### src/rtl/mouse_cmd_scheduler.sv
// Shares one PS/2 transmitter between two command requesters: arbitrates, sends,
// waits for the device acknowledge, resends on 0xFE, and forwards other receive bytes.
module mouse_cmd_scheduler #(
   parameter int ACK_TIMEOUT = 500000,
   parameter int MAX_RETRY   = 3,
   parameter int CNT_W       = 19
) (
   input  logic       CLK,
   input  logic       RESET,
   input  logic       REQ0_VALID,
   input  logic [7:0] REQ0_BYTE,
   output logic       REQ0_GRANT,
   output logic       REQ0_DONE,
   input  logic       REQ1_VALID,
   input  logic [7:0] REQ1_BYTE,
   output logic       REQ1_GRANT,
   output logic       REQ1_DONE,
   output logic [1:0] DONE_STATUS,
   output logic       BUSY,
   output logic       SEND_BYTE,
   output logic [7:0] BYTE_TO_SEND,
   input  logic       BYTE_SENT,
   input  logic       BYTE_READY,
   input  logic [7:0] BYTE_READ,
   input  logic [1:0] BYTE_ERROR_CODE,
   output logic       RX_PASS_VALID,
   output logic [7:0] RX_PASS_BYTE
);
   localparam int RTY_W = (MAX_RETRY < 1) ? 1 : $clog2(MAX_RETRY + 1);
   localparam logic [CNT_W-1:0] TIMER_LAST = CNT_W'(ACK_TIMEOUT - 1);
   localparam logic [CNT_W-1:0] TIMER_MAX  = '1;
   localparam logic [RTY_W-1:0] RETRY_MAX  = RTY_W'(MAX_RETRY);

   typedef enum logic [1:0] {IDLE, WAIT_TX, WAIT_ACK, DONE} state_e;

   state_e           state_q, state_d;
   logic [CNT_W-1:0] timer_q, timer_d;
   logic [RTY_W-1:0] retry_q, retry_d;
   logic             owner_q, owner_d;
   logic             last_q, last_d;
   logic [7:0]       byte_q, byte_d;
   logic             grant0_q, grant0_d, grant1_q, grant1_d;
   logic             send_q, send_d;
   logic             done0_q, done0_d, done1_q, done1_d;
   logic [1:0]       status_q, status_d;
   logic             busy_q;
   logic             rx_valid_q;
   logic [7:0]       rx_byte_q;
   logic             pick;
   logic             timer_exp;
   logic             finish;
   logic             rx_forward;

   // On a tie the port that did not win last time is chosen.
   assign pick       = REQ1_VALID & (~REQ0_VALID | ~last_q);
   assign timer_exp  = (timer_q == TIMER_LAST);
   assign rx_forward = BYTE_READY & (state_q != WAIT_ACK);

   always_comb begin
      state_d  = state_q;
      timer_d  = (timer_q == TIMER_MAX) ? timer_q : timer_q + 1'b1;
      retry_d  = retry_q;
      owner_d  = owner_q;
      last_d   = last_q;
      byte_d   = byte_q;
      grant0_d = 1'b0;
      grant1_d = 1'b0;
      send_d   = 1'b0;
      done0_d  = 1'b0;
      done1_d  = 1'b0;
      status_d = status_q;
      finish   = 1'b0;
      case (state_q)
         IDLE: begin
            if (REQ0_VALID | REQ1_VALID) begin
               owner_d  = pick;
               last_d   = pick;
               byte_d   = pick ? REQ1_BYTE : REQ0_BYTE;
               grant0_d = ~pick;
               grant1_d = pick;
               send_d   = 1'b1;
               retry_d  = '0;
               timer_d  = '0;
               state_d  = WAIT_TX;
            end
         end
         WAIT_TX: begin
            if (BYTE_SENT) begin
               timer_d = '0;
               state_d = WAIT_ACK;
            end else if (timer_exp) begin
               finish   = 1'b1;
               status_d = 2'b10;
            end
         end
         WAIT_ACK: begin
            // A byte arriving on the expiry cycle wins over the timeout.
            if (BYTE_READY) begin
               if (BYTE_ERROR_CODE != 2'b00) begin
                  finish   = 1'b1;
                  status_d = 2'b11;
               end else if (BYTE_READ == 8'hFA) begin
                  finish   = 1'b1;
                  status_d = 2'b00;
               end else if (BYTE_READ == 8'hFE) begin
                  if (retry_q < RETRY_MAX) begin
                     retry_d = retry_q + 1'b1;
                     timer_d = '0;
                     send_d  = 1'b1;
                     state_d = WAIT_TX;
                  end else begin
                     finish   = 1'b1;
                     status_d = 2'b01;
                  end
               end else begin
                  finish   = 1'b1;
                  status_d = 2'b11;
               end
            end else if (timer_exp) begin
               finish   = 1'b1;
               status_d = 2'b10;
            end
         end
         DONE: begin
            state_d = IDLE;
         end
         default: begin
            state_d = IDLE;
         end
      endcase
      if (finish) begin
         done0_d = ~owner_q;
         done1_d = owner_q;
         state_d = DONE;
      end
   end

   always_ff @(posedge CLK) begin
      if (RESET) begin
         state_q    <= IDLE;
         timer_q    <= '0;
         retry_q    <= '0;
         owner_q    <= 1'b0;
         last_q     <= 1'b1;
         byte_q     <= 8'hFF;
         grant0_q   <= 1'b0;
         grant1_q   <= 1'b0;
         send_q     <= 1'b0;
         done0_q    <= 1'b0;
         done1_q    <= 1'b0;
         status_q   <= 2'b00;
         busy_q     <= 1'b0;
         rx_valid_q <= 1'b0;
         rx_byte_q  <= 8'h00;
      end else begin
         state_q    <= state_d;
         timer_q    <= timer_d;
         retry_q    <= retry_d;
         owner_q    <= owner_d;
         last_q     <= last_d;
         byte_q     <= byte_d;
         grant0_q   <= grant0_d;
         grant1_q   <= grant1_d;
         send_q     <= send_d;
         done0_q    <= done0_d;
         done1_q    <= done1_d;
         status_q   <= status_d;
         busy_q     <= (state_d != IDLE);
         rx_valid_q <= rx_forward;
         if (rx_forward) begin
            rx_byte_q <= BYTE_READ;
         end
      end
   end

   assign REQ0_GRANT    = grant0_q;
   assign REQ1_GRANT    = grant1_q;
   assign REQ0_DONE     = done0_q;
   assign REQ1_DONE     = done1_q;
   assign DONE_STATUS   = status_q;
   assign BUSY          = busy_q;
   assign SEND_BYTE     = send_q;
   assign BYTE_TO_SEND  = byte_q;
   assign RX_PASS_VALID = rx_valid_q;
   assign RX_PASS_BYTE  = rx_byte_q;
endmodule

### config.mk
export PLATFORM = asap7
export DESIGN_NAME = mouse_cmd_scheduler
export DESIGN_NICKNAME = d
export VERILOG_FILES = /design/src/rtl/mouse_cmd_scheduler.sv
export SDC_FILE = /design/constraint.sdc
export NUM_CORES = 1
export LEC_CHECK = 0
export BUFFER_PORTS_ARGS = -buffer_cell BUFx2_ASAP7_75t_R
export CORE_MARGIN = 2.5
export CORE_UTILIZATION = 56
export CORNER = TC
export CTS_CLUSTER_SIZE = 40
export DETAILED_ROUTE_END_ITERATION = 8
export PLACE_DENSITY = 0.82
export SETUP_SLACK_MARGIN = 15.0
export SYNTH_ARGS = -nofsm -noshare
export SYNTH_HDL_FRONTEND = slang
export SYNTH_SLANG_ARGS = --single-unit
### constraint.sdc
# times in ps, capacitances in fF
create_clock -name CLK -period 340 [get_ports CLK]
set_input_delay 34 -clock CLK [delete_from_list [all_inputs] [get_ports CLK]]
set_output_delay 34 -clock CLK [all_outputs]
set_load 3 [all_outputs]
# After elaboration in Yosys (flattened, before gate mapping)
# Cells that the tools add are included.
[totals] out_inout_bits=25 input_bits=32 mem_bits_rw=0 latchBits=0 memories=0 rom_bits=0 ff_bits=50
[classes] n_reduce_logical=10 n_mux=49 mul=0 n_addsub=2 n_shift=0 bitwise_logic=11 div=0 n_eq_ne=16 order_cmp=1
[op_table] cell="2-to-1 mux 19 bit" count=8
[op_table] cell="one-hot mux 19 bit (3 select lines)" count=1
[op_table] cell="2-to-1 mux 2 bit" count=21
[op_table] cell="== test 19 bit (second input constant)" count=2
[op_table] cell="adder 19 x 1 -> 19 bit (second input constant)" count=1
[op_table] cell="== test 8 bit (second input constant)" count=2
[op_table] cell="inequality test 2 bit (second input constant)" count=8
[op_table] cell="2-to-1 mux 1 bit" count=13
[op_table] cell="2-to-1 mux 8 bit" count=1
[op_table] cell="one-hot mux 2 bit (2 select lines)" count=2
[op_table] cell="one-hot mux 2 bit (4 select lines)" count=1
[op_table] cell="nonzero test 2 bit" count=4
[op_table] cell="inverter 1 bit" count=7
[op_table] cell="AND reduction 7 bit" count=1
[op_table] cell="inequality test 6 bit (second input constant)" count=1
[op_table] cell="== test 2 bit (second input constant)" count=2
[op_table] cell="one-hot mux 1 bit (2 select lines)" count=2
[op_table] cell="AND reduction 3 bit" count=1
[op_table] cell="OR reduction 3 bit" count=1
[op_table] cell="adder 2 x 1 -> 2 bit (second input constant)" count=1
[op_table] cell="bitwise AND 1 bit" count=2
[op_table] cell="== test 2 x 1 -> 1 bit (second input constant)" count=1
[op_table] cell="zero test 2 bit" count=1
[op_table] cell="less-than comparator 2 bit (second input constant)" count=1
[op_table] cell="3 further kinds" count=4

# Longest topological paths before layout
# Gate-level depths: netlist of the first run.
[depth] depth_word=9 depth_mapped=7 depth_no_buf=5

# Least setup slack after synthesis of the first run
# OpenSTA, ideal clock, no wires.
[synth_path] kind="flip-flop to flip-flop" start="reg timer_q[0]" end="reg timer_q[14]" setup_ps=17.5 path_buffers=2 slack_ps=40.4 period_less_slack_ps=299.6 path_stages_with_launch=8 required_time_ps=322.5 arrival_time_ps=282.1 cell_sequence="DFFHQNx1 OR4x1 BUFx6f OR4x1 BUFx6f OR3x1 XOR2x2 AND2x2"
[synth_between] elab_chain_cells=8
[synth_rtl] element="start, declared" line_no="37" source="logic [CNT_W-1:0] timer_q, timer_d;"
[synth_rtl] element="start signal, assigned" line_no="157" source="timer_q <= timer_d;"
[synth_rtl] element="adder 19 x 1 -> 19 bit or == test 19 bit (tied branches)" line_no="61" source="timer_d = (timer_q == TIMER_MAX) ? timer_q : timer_q + 1'b1;"
[synth_rtl] element="2-to-1 mux 19 bit (*)" line_no="61"
[synth_rtl] element="2-to-1 mux 19 bit" line_no="106" source="if (retry_q < RETRY_MAX) begin"
[synth_rtl] element="2-to-1 mux 19 bit" line_no="105" source="end else if (BYTE_READ == 8'hFE) begin"
[synth_rtl] element="2-to-1 mux 19 bit" line_no="102" source="end else if (BYTE_READ == 8'hFA) begin"
[synth_rtl] element="2-to-1 mux 19 bit" line_no="99" source="if (BYTE_ERROR_CODE != 2'b00) begin"
[synth_rtl] element="2-to-1 mux 19 bit" line_no="98" source="if (BYTE_READY) begin"
[synth_rtl] element="one-hot mux 19 bit (3 select lines) (*)" line_no="73" source="case (state_q)"
# Mark *: on every way between the ends. The rest lies on a longest branch, timed or not.
# A chain may end at the register's enable or synchronous reset.

# Worst setup path after layout of the first run
[layout_path] start="reg timer_q[7]" end="reg timer_q[7]"
# The elaborated chain is that of the path after synthesis.

==> out/metrics.csv, run 1 <==
metric,value,unit
vias in the first global route,2479,
M4 wire len,67,um
final weighted congestion of routability-driven global placement,0.527,
portion of the post-synthesis area used by sequential elements,0.398,
I/O pin count,57,
total global routing track utilization,0.0501,
max-cap check violation count,0,
main combinational cell family by area after synthesis,simple AND/OR/NAND/NOR gates,
Final ANT Viol Nets,0,
clock period minus worst slack,302,ps
unrepaired setup endpoints after global routing,no,
capturing element type of the critical path,flop,
clock latency reported for the late side of the worst-skew pair,58,ps
"area leader, netlist",DFFHQNx1_ASAP7_75t_R,
DR pass1 iterations,4,
number of diodes added for antenna fixing,0,
Yosys Warn Count,1,
row count,29,
proportion of netlist area held by the largest area contributor,0.398,
synth cell count leaders,"50 x DFFHQNx1_ASAP7_75t_R, 49 x INVx1_ASAP7_75t_R, 32 x NAND2x1_ASAP7_75t_R, 23 x OR3x1_ASAP7_75t_R, 21 x AND2x2_ASAP7_75t_R",
M2 Wirelength,255,um
Mapped Cells,297,
count of routing violations after the opening detailed-route iteration,64,
"arithmetic-cell share of the synthesized area counting full adders, half adders and majority gates",0,
stage delay of the slowest cell on the critical path,73,ps
pin count of the biggest net entering global routing,20,
vias post-DR,2588,
number of buffers added by the clock tree synthesis step,5,
mean number of vias per cell,6.12,
simple-gate area share of the yosys netlist,0.299,
Leakage Power,0.0377,uW
maximum number of buffers from clock root to sink,2,
first-pass GRT wire length,1120,um
source of the worst hold timing path,BYTE_READ[2],
net count of the finished layout,396,
total wirelength of the detailed-routed design,704,um
Area Growth Syn to Fin,18.3,%
XOR/XNOR share of the synthesized area,0.0179,
worst reg2reg startpoint,timer_q[7],
register bit count reported by yosys,50,
highest metal layer with signal wires,M5,
overall die height,13.1,um
width of the die,13.1,um
"Net Count, Synth",329,
accumulated negative setup slack,0,ps
Overflow after GRT,0,
share of post-route cells with drive strength above 1,0.384,
residual DRC count,0,
Critical path origin,timer_q[7],
area of the die,171,sq um
CTS HTree Levels,2,
summed instance area of the synthesized netlist,36.6,sq um
WS Path Type,flop to flop,
"Slew Viols, Final",0,
worst-path fanout max,9,
Synth Flop Type,DFFHQNx1_ASAP7_75t_R,
core area,63.0,sq um
design area,43.3,sq um
Synth area leaders,"DFFHQNx1_ASAP7_75t_R 40%, NAND2x1_ASAP7_75t_R 7.6%, INVx1_ASAP7_75t_R 5.9%",
final worst path period share,0.887,
clock tree from TritonCTS,built,
Synth cell types,30,
Cell Pwr Density,7910,nW/um^2
endpoint arrival time on the critical path,352,ps
Starting Density,0.581,
clock sinks,50,
Relative slew margins,0.556,
critical path's slowest cell,DFFHQNx1_ASAP7_75t_R,
Clock Skew,6.03,ps
M3 WL,313,um
proportion of synthesized flip-flops having asynchronous set or reset,0,
Final Setup Violations,0,
fraction of the mapped netlist area in compound gates,0.196,
Worst Max-Slew Pin Slew,142,ps
most frequently used cell type in the post-synthesis netlist,DFFHQNx1_ASAP7_75t_R,
status,"finished, final reports clean",
type of the worst min-delay path,primary input to flop,
Highest Clock Rate,3.32,GHz
Clk Tree Root Cell,BUFx2_ASAP7_75t_R,
average detailed-routed wire length per instance,1.66,um
largest vdd supply drop,2.44,mV
Post CTS Setup Buffer Count,0,
syn_area_per_cell,0.123,sq um
Final Hold Violating Endpoints,0,
worst path required time,390,ps
Area after DPL,42.2,sq um
buffers added on ports,56,
placed wire-length estimate,565,um
type of element launching the critical path,flop,
cell breakdown of the critical path,OR5x1 > OR4x1 > OAI21x1 > XNOR2x1 > AND2x4,
clock slew at the register clock pins of the worst setup and hold paths,45,ps
cells in the final DEF, fill, tap and decap left out, drive strengths merged:
| cell type | count |
|---|---|
| AND2 | 22 |
| AND3 | 10 |
| AND4 | 4 |
| AO21 | 14 |
| AO22 | 1 |
| AO32 | 1 |
| AOI21 | 1 |
| AOI211 | 3 |
| AOI221 | 1 |
| BUF | 79 |
| DFFHQN | 50 |
| INV | 51 |
| NAND2 | 32 |
| NAND3 | 1 |
| NOR2 | 9 |
| NOR3 | 2 |
| OA21 | 8 |
| OA211 | 17 |
| OA31 | 2 |
| OAI21 | 14 |
| OR2 | 6 |
| OR3 | 23 |
| OR4 | 7 |
| OR5 | 3 |
| XNOR2 | 3 |
| XOR2 | 1 |
cell families (layout without fill, tap and decap cells):
family	after synthesis	after routing
simple gates	119	119
flops	50	50
buf+inv	62	130
compound gates	62	62
xor+xnor	4	4
area by class of cell:
| class | instances | area [sq um] |
|---|---|---|
| fill | 375 | 19.7 |
| multi-input combinational | 185 | 18.8 |
| sequential | 50 | 14.6 |
| timing repair buffer | 73 | 5.47 |
| inverter | 49 | 2.14 |
| tap | 58 | 1.69 |
| clock buffer | 6 | 0.481 |
| clock inverter | 2 | 0.146 |
report_power, final:
part	internal (uW)	total (uW)	switching [uW]
registers	185	192	6.69
clock network	22.9	78.3	55.4
logic	33.8	72.4	38.6
total	242	342	101
worst max-delay path: cells and delay by family (launching register included):
| family | cells | cell delay [ps] |
|---|---|---|
| compound gates | 1 | 52 |
| simple gates | 3 | 135 |
| xor+xnor | 1 | 34 |
| flops | 1 | 73 |
repair_timing:
| item | in CTS | in global routing |
|---|---|---|
| hold buffers | 0 | 7 |
| gates resized for setup | 0 | 0 |
| endpoints found under the hold margin | 0 | 7 |
routing by layer:
metal / GRT usage / vias to the layer above
M4: 0.0186 / 45
M5: 0.0284 / 0
M6: 0 / 0
M7: 0 / -
M2: 0.106 / 1319
M1: - / 1116
M3: 0.0928 / 108
per-stage QoR:
stage / power (uW) / setup WS [ps] / utilization / hold WS [ps] / instances
CTS: 343 / 38.1 / 0.679 / 0.250 / 416
global route: 354 / 29.6 / 0.687 / 0.0967 / 423
global placement: 271 / 40.9 / 0.669 / 59.4 / 408
floorplan: 252 / 40.4 / - / 53.4 / 297
finish: 342 / 38.4 / 0.687 / 5.33 / 423
detailed placement: 271 / 38.3 / 0.669 / 59.7 / 408
path summary, 6_finish.rpt:
| kind | to | slack, ps | cells past startpoint |
|---|---|---|---|
| setup / recovery | timer_q[7] | 38 | 5 |
| hold / removal | RX_PASS_BYTE[2] | 5 | 2 |
| setup reg to reg | timer_q[7] | 38 | 5 |
| hold reg to reg | DONE_STATUS[1] | 58 | 1 |
registers in the layout (all words and copies together), names as in the netlist:
register	flops
last_q	1
REQ0_DONE	1
SEND_BYTE	1
RX_PASS_VALID	1
BUSY	1
RX_PASS_BYTE	8
timer_q	19
REQ0_GRANT	1
retry_q	2
owner_q	1
BYTE_TO_SEND	8
state_q	2
REQ1_GRANT	1
REQ1_DONE	1
DONE_STATUS	2
(Power assumes the default switching activity.)
==> run 2, diff against run 1 <==
--- a/config.mk
+++ b/config.mk
@@ -6,13 +6,15 @@
 export NUM_CORES = 1
 export LEC_CHECK = 0
 export BUFFER_PORTS_ARGS = -buffer_cell BUFx2_ASAP7_75t_R
+export CELL_PAD_IN_SITES_DETAIL_PLACEMENT = 2
+export CELL_PAD_IN_SITES_GLOBAL_PLACEMENT = 2
 export CORE_MARGIN = 2.5
-export CORE_UTILIZATION = 56
+export CORE_UTILIZATION = 35
 export CORNER = TC
 export CTS_CLUSTER_SIZE = 40
 export DETAILED_ROUTE_END_ITERATION = 8
-export PLACE_DENSITY = 0.82
-export SETUP_SLACK_MARGIN = 15.0
+export PLACE_DENSITY = 0.78
+export SETUP_SLACK_MARGIN = 20.0
 export SYNTH_ARGS = -nofsm -noshare
 export SYNTH_HDL_FRONTEND = slang
 export SYNTH_SLANG_ARGS = --single-unit
==> run 2 against run 1 <==
Effect of this change: largest power group unchanged; global-route usage decreased by 0.61 points; non-clock buffer count unchanged; routed wire length increased by 21%; clock power rose by 35%; sequential share of layout area is 0.60 points lower.
==> out/metrics.csv, run 2 (synthesized netlist as in run 1, its figures left out) <==
metric,value,unit
average detailed-routed wire length per instance,1.95,um
type of element launching the critical path,flop,
vias in the first global route,2723,
number of diodes added for antenna fixing,0,
Leakage Power,0.0383,uW
Starting Density,0.361,
CTS HTree Levels,2,
Worst Max-Slew Pin Slew,148,ps
type of the worst min-delay path,primary input to flop,
Post CTS Setup Buffer Count,0,
worst hold slack,3.72,ps
share of the core filled with cells in the final layout,0.435,
clock latency reported for the late side of the worst-skew pair,58,ps
Overflow after GRT,0,
Relative slew margins,0.536,
total global routing track utilization,0.0440,
unrepaired setup endpoints after global routing,no,
DR pass1 iterations,2,
capturing element type of the critical path,flop,
placed wire-length estimate,678,um
destination of the worst hold path,RX_PASS_BYTE[2],
final worst path period share,0.901,
"flip-flop count of the largest register, all copies and words added",19,
"Most flops, register",timer_q,
width of the die,15.2,um
source of the worst hold timing path,BYTE_READ[2],
"commonest non-fill, non-tap cell in the layout",BUFx2_ASAP7_75t_R,
Cells after DPL,424,
status,"finished, final reports clean",
clock sinks,50,
residual DRC count,0,
clock slew at the register clock pins of the worst setup and hold paths,49,ps
Final Setup Violations,0,
largest vdd supply drop,2.33,mV
buffers added on ports,56,
overall die height,15.2,um
net count of the finished layout,396,
post-route non-filler standard cell count,439,
row count,37,
share of post-route cells with drive strength above 1,0.384,
Area Growth Syn to Fin,20.4,%
number of fill cells,676,
total wirelength of the detailed-routed design,854,um
mean number of vias per cell,6.05,
Cell Pwr Density,8420,nW/um^2
Clk Tree Root Cell,BUFx2_ASAP7_75t_R,
post-layout total power,371,uW
"Slew Viols, Final",0,
accumulated negative setup slack,0,ps
max-cap check violation count,0,
maximum number of buffers from clock root to sink,2,
endpoint arrival time on the critical path,358,ps
first-pass GRT wire length,1340,um
number of buffers added by the clock tree synthesis step,5,
endpoint of the worst register-to-register path,timer_q[7],
count of routing violations after the opening detailed-route iteration,35,
WS Path Type,flop to flop,
area of the die,232,sq um
R2R Setup Slk,34,ps
Final Hold Violating Endpoints,0,
worst-path fanout max,9,
clock period minus worst slack,306,ps
Clock Skew,6.53,ps
Final ANT Viol Nets,0,
clock tree from TritonCTS,built,
I/O pin count,57,
Highest Clock Rate,3.26,GHz
vias post-DR,2656,
worst reg2reg startpoint,timer_q[7],
"commonest cells after routing, fill and taps aside","69 x BUFx2_ASAP7_75t_R, 50 x DFFHQNx1_ASAP7_75t_R, 49 x INVx1_ASAP7_75t_R",
final weighted congestion of routability-driven global placement,0.518,
Worst Hold Depth,2,
R2R depth,5,
pin count of the biggest net entering global routing,20,
worst path required time,391,ps
Critical path origin,timer_q[7],
core area,101,sq um
## run 2: where the power goes
part / internal [uW] / leakage (uW) / switching (uW)
Sequential: 185 / 0.0111 / 6.67
Clock: 48.3 / 0.00120 / 57.9
Combinational: 33.8 / 0.0260 / 39.5
Total: 267 / 0.0383 / 104
## run 2: worst max-delay path by stage
| stage | to | slack, ps | cells past startpoint |
|---|---|---|---|
| floorplan | timer_q[14] | 40 | 7 |
| global placement | timer_q[7] | 40 | 5 |
| detailed placement | timer_q[7] | 32 | 5 |
| CTS | timer_q[7] | 33 | 5 |
| global route | timer_q[7] | 25 | 5 |
| finish | timer_q[7] | 34 | 5 |
## run 2: per-layer routing
layer / vias to the layer above / global-route usage / routed length [um]
M1: 1116 / - / -
M2: 1415 / 0.0943 / 354
M3: 85 / 0.0880 / 400
M4: 40 / 0.0153 / 51
M5: 0 / 0.0160 / 49
M6: 0 / 0 / 0
M7: - / 0 / 0
## run 2: per-stage QoR
stage	setup slack, ps	area (sq um)
2_1_floorplan	40.4	36.6
3_3_place_gp	40.3	42.6
3_5_place_dp	32.2	42.6
4_1_cts	33.2	43.8
5_1_grt	24.9	44.1
6_report	33.6	44.1
## run 2: area by class of cell
type / instances / area [sq um] / area share
clock inverters: 1 / 0.0729 / 0.00165
well taps: 74 / 2.16 / 0.0489
clock buffers: 7 / 0.875 / 0.0198
repair buffers: 73 / 5.47 / 0.124
flip-flops and latches: 50 / 14.6 / 0.331
multi-input cells: 185 / 18.8 / 0.426
inverters: 49 / 2.14 / 0.0486
## run 2: critical path: stages, from the launching register on
cell                  delay [ps]
DFFHQNx1_ASAP7_75t_R          75
OR5x1_ASAP7_75t_R             50
OR4x1_ASAP7_75t_R             64
OAI21x1_ASAP7_75t_R           54
XNOR2x1_ASAP7_75t_R           34
AND2x4_ASAP7_75t_R            22
## run 2: what timing repair did
item	in CTS	in global routing
hold buffers	3	4
endpoints found under the hold margin	3	4
resized for setup	0	0
==> run 3, diff against run 2 <==
--- a/config.mk
+++ b/config.mk
@@ -9,11 +9,11 @@
 export CELL_PAD_IN_SITES_DETAIL_PLACEMENT = 2
 export CELL_PAD_IN_SITES_GLOBAL_PLACEMENT = 2
 export CORE_MARGIN = 2.5
-export CORE_UTILIZATION = 35
+export CORE_UTILIZATION = 32
 export CORNER = TC
 export CTS_CLUSTER_SIZE = 40
 export DETAILED_ROUTE_END_ITERATION = 8
-export PLACE_DENSITY = 0.78
+export PLACE_DENSITY = 0.75
 export SETUP_SLACK_MARGIN = 20.0
 export SYNTH_ARGS = -nofsm -noshare
 export SYNTH_HDL_FRONTEND = slang
==> constraint.sdc (replaced) <==
# times in ps, capacitances in fF
create_clock -name CLK -period 281 [get_ports CLK]
set_input_delay 28.1 -clock CLK [delete_from_list [all_inputs] [get_ports CLK]]
set_output_delay 28.1 -clock CLK [all_outputs]
set_load 3 [all_outputs]
==> run 3 against run 2 <==
Effect of this change: critical path depth stayed put; via count is 5.8% higher; largest power group unchanged; the run now ends with negative setup slack unresolved; non-clock buffer count is 25 higher; critical path type unchanged; routed wire length is 5.4% higher; utilization is 0.99 points lower; die area is 6.3% higher; maximum frequency is 8.8% higher.
==> out/metrics.csv, run 3 (synthesized netlist as in run 1, its figures left out) <==
metric,value,unit
status,"complete, but fails checks",
violated checks,negative setup slack,
net switching power figure,123,uW
Final Hold Violating Endpoints,0,
number of buffers added by the clock tree synthesis step,5,
total wirelength of the detailed-routed design,900,um
cell-internal power,308,uW
first-pass GRT wire length,1360,um
CTS HTree Levels,2,
clock latency reported for the late side of the worst-skew pair,58,ps
sequential fraction of design power,0.540,
"commonest non-fill, non-tap cell in the layout",BUFx2_ASAP7_75t_R,
"Slew Viols, Final",0,
"Most flops, register",timer_q,
type of the worst min-delay path,primary input to flop,
Highest Clock Rate,3.55,GHz
mean number of vias per cell,6.04,
M3 WL,431,um
Worst Hold Depth,3,
average detailed-routed wire length per instance,1.94,um
maximum number of buffers from clock root to sink,2,
I/O pin count,57,
slack of the critical path,-0.768,ps
Critical path origin,timer_q[11],
final weighted congestion of routability-driven global placement,0.532,
row count,38,
pin count of the biggest net entering global routing,19,
endpoint of the worst register-to-register path,timer_q[14],
number of diodes added for antenna fixing,0,
post-layout total power,431,uW
endpoint arrival time on the critical path,329,ps
Leakage Power,0.0434,uW
Switching Share,0.286,
clock sinks,50,
post-route non-filler standard cell count,465,
placed wire-length estimate,691,um
M2 Wirelength,367,um
width of the die,15.7,um
Comb power frac,0.211,
buffers added on ports,56,
"flip-flop count of the largest register, all copies and words added",19,
max-cap check violation count,0,
"commonest cells after routing, fill and taps aside","65 x BUFx2_ASAP7_75t_R, 50 x DFFHQNx1_ASAP7_75t_R, 48 x INVx1_ASAP7_75t_R",
accumulated negative setup slack,-0.768,ps
share of post-route cells with drive strength above 1,0.432,
power share of the clock group,0.249,
WS Path Type,flop to flop,
worst reg2reg startpoint,timer_q[11],
overall die height,15.7,um
DR pass1 iterations,4,
vias post-DR,2810,
R2R Setup Slk,-0.8,ps
capturing element type of the critical path,flop,
R2R depth,5,
number of fill cells,733,
Relative slew margins,0.684,
worst-path fanout max,8,
clock slew at the register clock pins of the worst setup and hold paths,27,ps
total global routing track utilization,0.0422,
Clock Skew,3.40,ps
clock tree from TritonCTS,built,
Cells after DPL,439,
Final ANT Viol Nets,0,
M4 wire len,42,um
area of the die,246,sq um
worst path required time,328,ps
type of element launching the critical path,flop,
unrepaired setup endpoints after global routing,yes,
final worst path period share,1.00,
Clk Tree Root Cell,BUFx4_ASAP7_75t_R,
Overflow after GRT,0,
net count of the finished layout,421,
count of routing violations after the opening detailed-route iteration,37,
residual DRC count,0,
Starting Density,0.335,
Critical Path Sink,timer_q[14],
largest vdd supply drop,3.04,mV
Cell Pwr Density,9290,nW/um^2
vias in the first global route,2823,
Area Growth Syn to Fin,26.6,%
clock period minus worst slack,282,ps
core area,109,sq um
Worst Max-Slew Pin Slew,101,ps
Final Setup Violations,1,
==> run 3: worst min path at each step <==
stage	slack (ps)	endpoint	from
global route	10	DONE_STATUS[1]	RESET
detailed placement	60	DONE_STATUS[1]	RESET
CTS	0.9	RX_PASS_BYTE[0]	BYTE_READ[0]
global placement	60	DONE_STATUS[1]	DONE_STATUS[1]
floorplan	48	RX_PASS_BYTE[0]	BYTE_READ[0]
finish	9	DONE_STATUS[1]	RESET
==> run 3: final cells by class <==
class	count	area, sq um	area share
repair buffers	98	7.80	0.168
multi-input cells	185	18.9	0.407
inverters	49	2.19	0.0472
flip-flops and latches	50	14.6	0.314
well taps	76	2.22	0.0478
clock inverters	1	0.0729	0.00157
clock buffers	6	0.627	0.0135
==> run 3: power groups by stage <==
stage	logic, uW	registers [uW]	clock network [uW]
3_3_place_gp	89.5	241	0
6_report	91.0	233	107
4_1_cts	92.3	233	109
5_1_grt	96.6	233	115
3_5_place_dp	90.2	242	0
2_1_floorplan	64.2	241	0
==> run 3: critical path, stage by stage, from the launching register on <==
cell,delay [ps]
DFFHQNx1_ASAP7_75t_R,58
OR5x1_ASAP7_75t_R,55
OR4x2_ASAP7_75t_R,58
OR3x1_ASAP7_75t_R,43
XOR2x2_ASAP7_75t_R,37
AND2x2_ASAP7_75t_R,19
==> run 3: layer usage <==
metal,GRT usage,part of all wire
M4,0.0124,0.047
M2,0.0864,0.41
M7,0,0
M6,0,0
M5,0.0196,0.064
M3,0.0861,0.48
==> run 3: repair_timing <==
action                                 CTS  global route
pin swaps                               10             9
gates cloned                             0             0
setup buffers                            0            10
endpoints found under the hold margin    9             2
resized for setup                        1             9
setup endpoints to repair               17            20
hold buffers                             7             2
==> run 3: through the flow <==
step / utilization / hold WS [ps] / worst slack [ps] / cell area (sq um)
2_1_floorplan: - / 47.5 / -17.3 / 36.6
3_3_place_gp: 0.402 / 59.6 / -2.05 / 43.9
3_5_place_dp: 0.402 / 59.8 / -4.50 / 43.9
4_1_cts: 0.413 / 0.902 / 2.83 / 45.1
5_1_grt: 0.425 / 9.54 / -6.73 / 46.4
6_report: 0.425 / 8.90 / -0.768 / 46.4
